## src/rtl/time_counter_bcd.sv

```systemverilog
// rtl/time_counter_bcd.sv - HH:MM:SS BCD time counter with prescaler and set-mode buttons
module time_counter_bcd #(
  parameter int CLK_FREQ = 50000000
) (
  input  logic       clk,
  input  logic       rst_n,
  input  logic       run_en,
  input  logic       set_mode,
  input  logic       btn_hour,
  input  logic       btn_min,
  output logic [3:0] hour_tens,
  output logic [3:0] hour_units,
  output logic [3:0] min_tens,
  output logic [3:0] min_units,
  output logic [3:0] sec_tens,
  output logic [3:0] sec_units,
  output logic       sec_tick
);

  localparam int PW = (CLK_FREQ > 2) ? $clog2(CLK_FREQ) : 1;
  localparam logic [PW-1:0] PRESC_MAX = PW'(CLK_FREQ - 1);

  logic [PW-1:0] presc;
  logic [1:0]    hour_sync, min_sync;
  logic          hour_prev, min_prev;
  logic          hour_pulse, min_pulse;
  logic          advance;
  logic          sec_wrap, min_wrap, hour_wrap;
  logic [3:0]    su_inc, st_inc, mu_inc, mt_inc, hu_inc, ht_inc;
  logic [3:0]    su_n, st_n, mu_n, mt_n, hu_n, ht_n;

  // Two-flop synchronizers plus a delayed copy for rising-edge detection.
  always_ff @(posedge clk or negedge rst_n) begin
    if (!rst_n) begin
      hour_sync <= 2'b00;
      min_sync  <= 2'b00;
      hour_prev <= 1'b0;
      min_prev  <= 1'b0;
    end else begin
      hour_sync <= {hour_sync[0], btn_hour};
      min_sync  <= {min_sync[0], btn_min};
      hour_prev <= hour_sync[1];
      min_prev  <= min_sync[1];
    end
  end

  assign hour_pulse = hour_sync[1] & ~hour_prev;
  assign min_pulse  = min_sync[1] & ~min_prev;

  assign advance = run_en & ~set_mode & (presc == PRESC_MAX);

  always_ff @(posedge clk or negedge rst_n) begin
    if (!rst_n) begin
      presc    <= '0;
      sec_tick <= 1'b0;
    end else begin
      sec_tick <= advance;
      if (set_mode)
        presc <= '0;
      else if (run_en)
        presc <= (presc == PRESC_MAX) ? '0 : presc + 1'b1;
    end
  end

  assign sec_wrap  = (sec_tens == 4'd5) && (sec_units == 4'd9);
  assign min_wrap  = (min_tens == 4'd5) && (min_units == 4'd9);
  assign hour_wrap = (hour_tens == 4'd2) && (hour_units == 4'd3);

  assign su_inc = (sec_units == 4'd9) ? 4'd0 : sec_units + 4'd1;
  assign st_inc = (sec_units != 4'd9) ? sec_tens : (sec_tens == 4'd5) ? 4'd0 : sec_tens + 4'd1;
  assign mu_inc = (min_units == 4'd9) ? 4'd0 : min_units + 4'd1;
  assign mt_inc = (min_units != 4'd9) ? min_tens : (min_tens == 4'd5) ? 4'd0 : min_tens + 4'd1;
  assign hu_inc = (hour_wrap || hour_units == 4'd9) ? 4'd0 : hour_units + 4'd1;
  assign ht_inc = hour_wrap ? 4'd0 : (hour_units == 4'd9) ? hour_tens + 4'd1 : hour_tens;

  // Whole cascade resolves combinationally so 23:59:59 -> 00:00:00 lands on one edge.
  always_comb begin
    su_n = sec_units;
    st_n = sec_tens;
    mu_n = min_units;
    mt_n = min_tens;
    hu_n = hour_units;
    ht_n = hour_tens;
    if (set_mode) begin
      su_n = 4'd0;
      st_n = 4'd0;
      if (min_pulse) begin
        mu_n = mu_inc;
        mt_n = mt_inc;
      end
      if (hour_pulse) begin
        hu_n = hu_inc;
        ht_n = ht_inc;
      end
    end else if (advance) begin
      su_n = su_inc;
      st_n = st_inc;
      if (sec_wrap) begin
        mu_n = mu_inc;
        mt_n = mt_inc;
        if (min_wrap) begin
          hu_n = hu_inc;
          ht_n = ht_inc;
        end
      end
    end
  end

  always_ff @(posedge clk or negedge rst_n) begin
    if (!rst_n) begin
      sec_units  <= 4'd0;
      sec_tens   <= 4'd0;
      min_units  <= 4'd0;
      min_tens   <= 4'd0;
      hour_units <= 4'd0;
      hour_tens  <= 4'd0;
    end else begin
      sec_units  <= su_n;
      sec_tens   <= st_n;
      min_units  <= mu_n;
      min_tens   <= mt_n;
      hour_units <= hu_n;
      hour_tens  <= ht_n;
    end
  end

endmodule

```

## config.mk

```make
export PLATFORM = asap7
export DESIGN_NAME = time_counter_bcd
export DESIGN_NICKNAME = d
export VERILOG_FILES = /design/src/rtl/time_counter_bcd.sv
export SDC_FILE = /design/constraint.sdc
export NUM_CORES = 1
export LEC_CHECK = 0
export BUFFER_PORTS_ARGS = -buffer_cell BUFx2_ASAP7_75t_R
export CAP_MARGIN = 20
export CORE_ASPECT_RATIO = 1.25
export CORE_UTILIZATION = 25
export CORNER = TC
export CTS_CLUSTER_SIZE = 20
export DETAILED_ROUTE_END_ITERATION = 8
export SKIP_CTS_REPAIR_TIMING = 1
export SLEW_MARGIN = 20
export SYNTH_ARGS = -nofsm -noshare
export SYNTH_HDL_FRONTEND = slang
export SYNTH_SLANG_ARGS = --single-unit
```

## constraint.sdc

```tcl
# times in ps, capacitances in fF
create_clock -name clk -period 870 [get_ports clk]
set_input_delay 130.5 -clock clk [delete_from_list [all_inputs] [get_ports clk]]
set_output_delay 130.5 -clock clk [all_outputs]
set_load 2 [all_outputs]
```

==> Yosys cells after proc, flatten, opt, wreduce, memory -nomap -nowiden <==
Index checks and enable logic that the tools add are counted.
{ "totals": {"elab_cells": 84, "output_inout_bits": 25, "register_bits": 57, "in_bits": 6} }
{ "op_classes": {"n_reduce_logical": 11, "muxes": 34, "eq_ne": 13, "bitwise": 7, "add_sub_neg": 7} }
{ "ops": {"columns": ["operator", "n"], "rows": [
  ["$mux 4", 31],
  ["$mux 26", 3],
  ["$add 26x1->26 const B", 1],
  ["$eq 26x26->1 const B", 1],
  ["$add 4x1->4 const B", 6],
  ["$eq 4x4->1 const B", 3],
  ["$eq 4x2->1 const B", 2],
  ["$eq 4x3->1 const B", 2],
  ["$ne 4x4->1 const B", 2],
  ["$reduce_bool 2->1", 4],
  ["$and 1x1->1", 4],
  ["$ne 2x1->1 const B", 2],
  ["$reduce_and 4->1", 1],
  ["$logic_and 1x1->1", 3],
  ["$not 1->1", 3],
  ["$reduce_and 3->1", 1],
  ["$ne 2x2->1 const B", 1],
  ["$reduce_and 2->1", 1],
  ["$logic_or 1x1->1", 1]
]} }

==> Logic depth before layout (Yosys ltp) <==
Gate-level depths: netlist (run 1).
{ "logic_depth": {"depth_word": 8, "depth_mapped": 8, "mapped_depth_nobuf": 6} }

==> Least setup slack after synthesis (run 1) <==
Ideal clock, no wire load.
{ "synth_path": {"path_kind": "input-to-reg", "from": "in run_en", "to": "reg hour_units[2]", "path_stages": 7, "t_arrival_ps": 368.1, "required_ps": 841.7, "setup_slack_ps": 473.6, "setup_ps": 28.3, "cell_sequence": "BUFx2 > INVx1 > OR2x2 > OR5x1 > OA31x2 > OR5x1 > OAI21x1"} }
{ "synth_between": {"elab_chain_cells": 4} }
{ "synth_rtl": {"columns": ["element", "line", "text"], "rows": [
  ["from (decl)", "7", "input logic run_en,"],
  ["$and 1x1->1 (2 in a row)", "50", "assign advance = run_en & ~set_mode & (presc == PRESC_MAX);"],
  ["$reduce_bool 2->1 (no line)", null, null],
  ["$reduce_and 4->1 (no line)", null, null],
  ["to (signal assigned)", "122", "hour_units <= hu_n;"],
  ["to (decl)", "12", "output logic [3:0] hour_units,"]
]} }
No other way between the ends.
A chain may end at the register's enable or synchronous reset.

==> Worst setup path after layout (run 1) <==
{ "layout_path": {"from": "reg presc[2]", "to": "reg presc[25]"} }
{ "layout_between": {"elab_chain_cells": 4} }
{ "layout_rtl": {"columns": ["element", "line", "text"], "rows": [
  ["from (decl)", "23", "logic [PW-1:0] presc;"],
  ["from (signal assigned)", "61", "presc <= (presc == PRESC_MAX) ? '0 : presc + 1'b1;"],
  ["$add 26x1->26 / $eq 26x26->1 (equally long branches)", "61", null],
  ["$mux 26 *", "61", null],
  ["$mux 26 *", "60", "else if (run_en)"],
  ["$mux 26 *", "58", "if (set_mode)"]
]} }
Mark *: on every way between the ends. The rest lies on a longest branch, timed or not. The select of a mux whose other input is x is not followed.

==> impl_metrics.py, run 1 <==
metrics = {
    "outcome": {
        "outcome": "finished clean",
    },
    "global_route": {
        "grt_first_pass_wirelength_mm": 1.44,
        "first_global_vias": 3078,
        "grt_max_degree": 58,
        "overflow": 0,
        "groute.usage.overall_pct": 4.45,
    },
    "logic_synthesis": {
        "yosys_register_bits": 57,
        "synth.yosys.seq_area_share_pct": 45.8,
        "syn_inst": 323,
        "synth.most_common_cell": "DFFASRHQNx1_ASAP7_75t_R",
        "synth_top_cells_by_count": "DFFASRHQNx1_ASAP7_75t_R (57), INVx1_ASAP7_75t_R (42), AND3x1_ASAP7_75t_R (19)",
        "post_synth.cell_area_avg_sq_um": 0.146,
        "ys_dominant_reg_cell": "DFFASRHQNx1_ASAP7_75t_R",
        "synthesis.yosys.warnings": 1,
        "async_reset_ff_share_pct": 100,
        "synth_cell_types": 32,
        "synth_top_area_cell": "DFFASRHQNx1_ASAP7_75t_R",
        "yosys-top-cells-area": "DFFASRHQNx1_ASAP7_75t_R (46%), XNOR2x2_ASAP7_75t_R (5.4%), INVx1_ASAP7_75t_R (3.9%), AND3x1_ASAP7_75t_R (3.5%), OR4x1_ASAP7_75t_R (3.5%)",
        "yosysTopAreaCellShare_pct": 45.8,
        "synthesis.area_sq_um": 47.2,
    },
    "timing": {
        "top_achievable_clock_speed_ghz": 2.52,
        "timing.final.max_slew_violations": 0,
        "min_period_over_period_pct": 45.7,
        "fin_worst_skew_ps": 3.97,
        "period_minus_slack_ps": 397,
        "hold_violations": 0,
        "slew_headroom_pct": 49.5,
        "hold_slack_ps": 42.2,
        "timing_worst_slew_pin_value_ps": 162,
        "tns_ps": 0,
        "rsz0062_at_grt": "false",
        "setup_viol_count_final": 0,
        "worst_slack_ps": 473,
    },
    "routing": {
        "drt_iter0_markers": 67,
        "detailedRoute.firstPassIterationCount": 4,
        "post_dr_wirelength_cell_microns": 1.66,
        "drc": 0,
        "vias_per_cell": 6.17,
        "route.vias.total": 3243,
        "detail-route-antenna-nets": 0,
        "routed_wl_microns": 871,
    },
    "worst_setup_path": {
        "startpoint_type": "flop",
        "worstPathRequired_ps": 915,
        "worstPathMaxFanout": 8,
        "critical_path.endpoint_type": "flop",
        "cp.arrival_ps": 442,
        "worstRegToRegCells": 6,
        "r2r_setup_slack_ps": 473,
        "critPathKind": "flop to flop",
    },
    "clock_tree": {
        "cts.clk_slew.worst_paths_ps": 21,
        "cts-buffers-inserted": 9,
        "clock_tree.htree_level_count": 3,
        "cts.sinks": 57,
        "clock-root-buffer": "BUFx4_ASAP7_75t_R",
        "cts.path.max_buffers": 2,
        "cts_tree": "built",
        "worstSkewPairLatency_ps": 62,
    },
    "hold_path": {
        "worst_min_delay_path_class": "flop to flop",
        "whs_path_depth": 1,
    },
    "power": {
        "leakagePower_nw": 38.9,
        "power.density_cell_area_mw_per_mm2": 3480,
        "irDropWorstVdd_uv": 892,
    },
    "placed_design": {
        "place_ws_ps": 417,
        "port_buffers": 30,
        "gpl.final_weighted_congestion": 0.556,
        "post_dp_cell_area_sq_um": 54.1,
        "dp_hpwl_microns": 641,
    },
    "finish": {
        "diodes_inserted": 0,
        "syn2layout_area_growth_pct": 19.9,
        "layout.cell_area.non_filler_sq_um": 56.6,
        "num-nets-final": 415,
        "drive_gt1_share_pct": 26.6,
    },
    "floorplanning": {
        "die_width_microns": 14.3,
        "fp.dieH_microns": 17.4,
        "floorplan.initialDensity_pct": 25.5,
        "die_area_sq_um": 248,
        "ports": 31,
        "rows": 56,
        "core_sq_um": 185,
    },
    "job": {
        "maxCapViolations": 0,
    },
}
[where the power goes]
part           total, mW  switching [mW]  internal [mW]
logic             0.0538          0.0294         0.0244
clock network     0.0645          0.0299         0.0346
registers         0.0789          0.0123         0.0665
[path summary, 6_finish.rpt]
path / startpoint / endpoint
worst min-delay path: hour_sync[0]$_DFF_PN0_ / hour_sync[1]$_DFF_PN0_
min in group asynchronous: rst_n / hour_units[3]$_DFFE_PN0P_
worst max register to register: presc[2]$_DFFE_PN0P_ / presc[25]$_DFFE_PN0P_
worst max-delay path: presc[2]$_DFFE_PN0P_ / presc[25]$_DFFE_PN0P_
worst min register to register: hour_sync[0]$_DFF_PN0_ / hour_sync[1]$_DFF_PN0_
max in group asynchronous: rst_n / min_units[2]$_DFFE_PN0P_
[registers in the layout (all words and copies together) (netlist names)]
| name | flops |
|---|---|
| hour_units | 4 |
| presc | 26 |
| sec_units | 4 |
| hour_tens | 4 |
| hour_sync | 2 |
| min_units | 4 |
| min_tens | 4 |
| hour_prev | 1 |
| sec_tick | 1 |
| min_prev | 1 |
| sec_tens | 4 |
| min_sync | 2 |
[placed cells by master, fill, tap and decap left out, drive strengths merged, types with 7 or more instances in the layout]
cell | synthesis | layout
NOR2 | 15 | 15
AND3 | 19 | 19
INV | 42 | 45
AO21 | 14 | 14
OAI21 | 9 | 9
AND4 | 11 | 11
OR4 | 16 | 16
BUF | 13 | 45
TIEHI | 1 | 57
OR5 | 9 | 9
DFFASRHQN | 57 | 57
OR3 | 17 | 17
AND2 | 19 | 19
OR2 | 7 | 7
NAND2 | 15 | 15
XNOR2 | 16 | 16
[area by class of cell]
type                    count  area (sq um)
fillers                   863           129
multi-input cells         210          22.7
flip-flops and latches     57          21.6
well taps                 112          3.27
repair buffers             32          2.83
tie cells                  57          2.49
inverters                  42          1.84
clock buffers              13          1.57
clock inverters             3         0.248
[per-stage QoR]
stage | util, % | instances | total power [mW]
floorplan | - | 379 | 0.120
detailed placement | 29.2 | 508 | 0.134
finish | 30.5 | 526 | 0.197
CTS | 30.2 | 524 | 0.198
global placement | 29.2 | 508 | 0.133
global route | 30.5 | 526 | 0.205
[routing by layer]
| metal | track usage [%] | up-vias | wire [microns] |
|---|---|---|---|
| M4 | 1.46 | 29 | 53 |
| M2 | 9.05 | 1857 | 336 |
| M3 | 9.30 | 118 | 450 |
| M1 | - | 1239 | - |
| M7 | 0 | - | 0 |
| M6 | 0 | 0 | 0 |
| M5 | 1.91 | 0 | 29 |
[cells by family after synthesis]
| logic type | synth area share (%) |
|---|---|
| other | 0.0927 |
| AO/OA/AOI/OAI | 12.6 |
| AND/OR/NAND/NOR | 28.5 |
| flip-flops | 45.8 |
| XOR/XNOR | 7.14 |
| buffers and inverters | 5.93 |
[worst max-delay path, stage by stage (launching register included)]
cell                     delay, ps
DFFASRHQNx1_ASAP7_75t_R         73
OR4x1_ASAP7_75t_R               60
OR5x1_ASAP7_75t_R               75
OR4x1_ASAP7_75t_R               60
OR5x1_ASAP7_75t_R               55
XOR2x2_ASAP7_75t_R              37
AND2x4_ASAP7_75t_R              18
(Power assumes the default switching activity.)
==> run 2, diff against run 1 <==
- clock period: 870 -> 380 ps (I/O delays scaled with it)
==> run 2 against run 1 <==
Net effect: clock skew grew 0.49 ps; critical path type unchanged; critical endpoint unchanged; worst hold slack lost 36 ps; first-iteration DRC count shrank 15%; final cell count grew 3.4%; clock power grew 120%; worst setup slack lost 450 ps; maximum frequency grew 12%; critical path depth is the same; clock-buffer cell count is the same; final area grew 2.7%; die area is the same; wire length grew 4.9%.
==> impl_metrics.py, run 2 (synthesis results as in run 1) <==
metrics = {
    "worst_setup_path": {
        "worstPathRequired_ps": 425,
        "crit_path_cell_trace": "OR4x1 -> OR5x1 -> OR4x1 -> OR5x1 -> XOR2x2 -> AND2x4",
        "critical-path-slowest-cell": "DFFASRHQNx1_ASAP7_75t_R",
        "max_stage_delay_ps": 72,
        "cp.arrival_ps": 399,
        "startpoint": "presc[2]$_DFFE_PN0P_",
        "worst-path-buf-inv": 0,
        "critical_path.endpoint_type": "flop",
        "startpoint_of_the_lowest_slack_register_to_register_path": "presc[2]$_DFFE_PN0P_",
        "worstPathMaxFanout": 8,
        "critPathKind": "flop to flop",
        "startpoint_type": "flop",
        "cpLargestDelayFamily": "simple AND/OR/NAND/NOR gates",
    },
    "job": {
        "maxCapViolations": 0,
    },
    "finish": {
        "num-nets-final": 435,
        "final_cell_mix": "DFFASRHQNx1_ASAP7_75t_R (57), TIEHIx1_ASAP7_75t_R (57), INVx1_ASAP7_75t_R (42)",
        "fillers": 854,
        "post_route_insts_no_fill": 544,
        "diodes_inserted": 0,
        "syn2layout_area_growth_pct": 23.1,
        "drive_gt1_share_pct": 29.6,
        "largest-register": "presc",
        "largest_register_ff_count": 26,
    },
    "outcome": {
        "outcome": "finished clean",
    },
    "clock_tree": {
        "cts_tree": "built",
        "cts.sinks": 57,
        "worstSkewPairLatency_ps": 62,
        "clock_tree.htree_level_count": 3,
        "cts.path.max_buffers": 2,
        "cts-buffers-inserted": 9,
        "clock-root-buffer": "BUFx4_ASAP7_75t_R",
        "cts.clk_slew.worst_paths_ps": 19,
    },
    "placed_design": {
        "placed_cells_incl_taps": 526,
        "gpl.final_weighted_congestion": 0.565,
        "dp_hpwl_microns": 684,
        "port_buffers": 30,
    },
    "power": {
        "power.density_cell_area_mw_per_mm2": 7740,
        "irDropWorstVdd_uv": 2020,
        "leakagePower_nw": 42.0,
        "design_power_uw": 450,
    },
    "global_route": {
        "first_global_vias": 3179,
        "overflow": 0,
        "grt_first_pass_wirelength_mm": 1.51,
        "grt_max_degree": 58,
        "groute.usage.overall_pct": 4.75,
    },
    "routing": {
        "route.vias.total": 3307,
        "vias_per_cell": 6.08,
        "routed_wl_microns": 914,
        "detailedRoute.firstPassIterationCount": 3,
        "detail-route-antenna-nets": 0,
        "post_dr_wirelength_cell_microns": 1.68,
        "drc": 0,
        "drt_iter0_markers": 57,
    },
    "floorplanning": {
        "ports": 31,
        "core_sq_um": 185,
        "die_width_microns": 14.3,
        "fp.dieH_microns": 17.4,
        "floorplan.initialDensity_pct": 25.5,
        "die_area_sq_um": 248,
        "rows": 56,
    },
    "timing": {
        "slew_headroom_pct": 70.1,
        "rsz0062_at_grt": "false",
        "period_minus_slack_ps": 355,
        "fin_worst_skew_ps": 4.46,
        "tns_ps": 0,
        "timing.final.max_slew_violations": 0,
        "setup_viol_count_final": 0,
        "min_period_over_period_pct": 93.3,
        "hold_violations": 0,
        "timing_worst_slew_pin_value_ps": 95.7,
        "top_achievable_clock_speed_ghz": 2.82,
        "hold_slack_ps": 6.60,
    },
    "hold_path": {
        "worst_min_delay_path_class": "input pin to async pin",
    },
}
==> run 2: changes by cell type in the layout (fill, tap and decap cells not counted) <==
| cell | delta |
|---|---|
| BUFx12_ASAP7_75t_R | +1 |
| BUFx12f_ASAP7_75t_R | +1 |
| BUFx16f_ASAP7_75t_R | -2 |
| BUFx2_ASAP7_75t_R | +1 |
| BUFx3_ASAP7_75t_R | +18 |
| BUFx8_ASAP7_75t_R | +1 |
| INVx3_ASAP7_75t_R | -2 |
| INVx4_ASAP7_75t_R | +1 |
| INVx5_ASAP7_75t_R | -1 |
==> run 2: worst paths after layout <==
kind	slack, ps	endpoint	cells past startpoint
max	25	presc[25]$_DFFE_PN0P_	6
min	7	hour_units[1]$_DFFE_PN0P_	1
max reg2reg	25	presc[25]$_DFFE_PN0P_	6
min reg2reg	47	hour_sync[1]$_DFF_PN0_	1
max in group asynchronous	268	presc[3]$_DFFE_PN0P_	3
min in group clk	11	hour_sync[0]$_DFF_PN0_	2
==> run 2: where the power goes <==
part	internal, mW	switching, mW	total, mW
clock	0.0830	0.0623	0.145
sequential	0.152	0.0279	0.180
combinational	0.0565	0.0677	0.124
total	0.292	0.158	0.450
==> run 2: stage by stage <==
stage	utilization (%)	setup WS (ps)	instance area, sq um
detailed placement	30.1	30.4	55.7
global placement	30.1	32.8	55.7
finish	31.3	25.5	58.1
floorplan	-	9.87	49.6
global route	31.3	17.2	58.1
CTS	31.0	27.1	57.5
==> run 2: worst register-to-register path, stage delays in order (launching register included) <==
cell	delay [ps]
DFFASRHQNx1_ASAP7_75t_R	72
OR4x1_ASAP7_75t_R	45
OR5x1_ASAP7_75t_R	69
OR4x1_ASAP7_75t_R	48
OR5x1_ASAP7_75t_R	50
XOR2x2_ASAP7_75t_R	37
AND2x4_ASAP7_75t_R	18
==> run 2: area by class of cell <==
| type | instances | area, sq um | share of cell area, % |
|---|---|---|---|
| tap | 112 | 3.27 | 5.62 |
| clock inverter | 1 | 0.0875 | 0.151 |
| tie | 57 | 2.49 | 4.29 |
| multi-input combinational | 210 | 22.7 | 39.1 |
| timing repair buffer | 52 | 4.40 | 7.58 |
| sequential | 57 | 21.6 | 37.2 |
| clock buffer | 13 | 1.68 | 2.89 |
| inverter | 42 | 1.84 | 3.16 |
==> run 2: metal layers <==
metal | GRT usage (%) | up-vias | wire (microns)
M5 | 2.26 | 0 | 35
M3 | 10.2 | 123 | 491
M6 | 0 | 0 | 0
M7 | 0 | - | 0
M2 | 9.07 | 1877 | 335
M4 | 1.64 | 30 | 52
M1 | - | 1277 | -
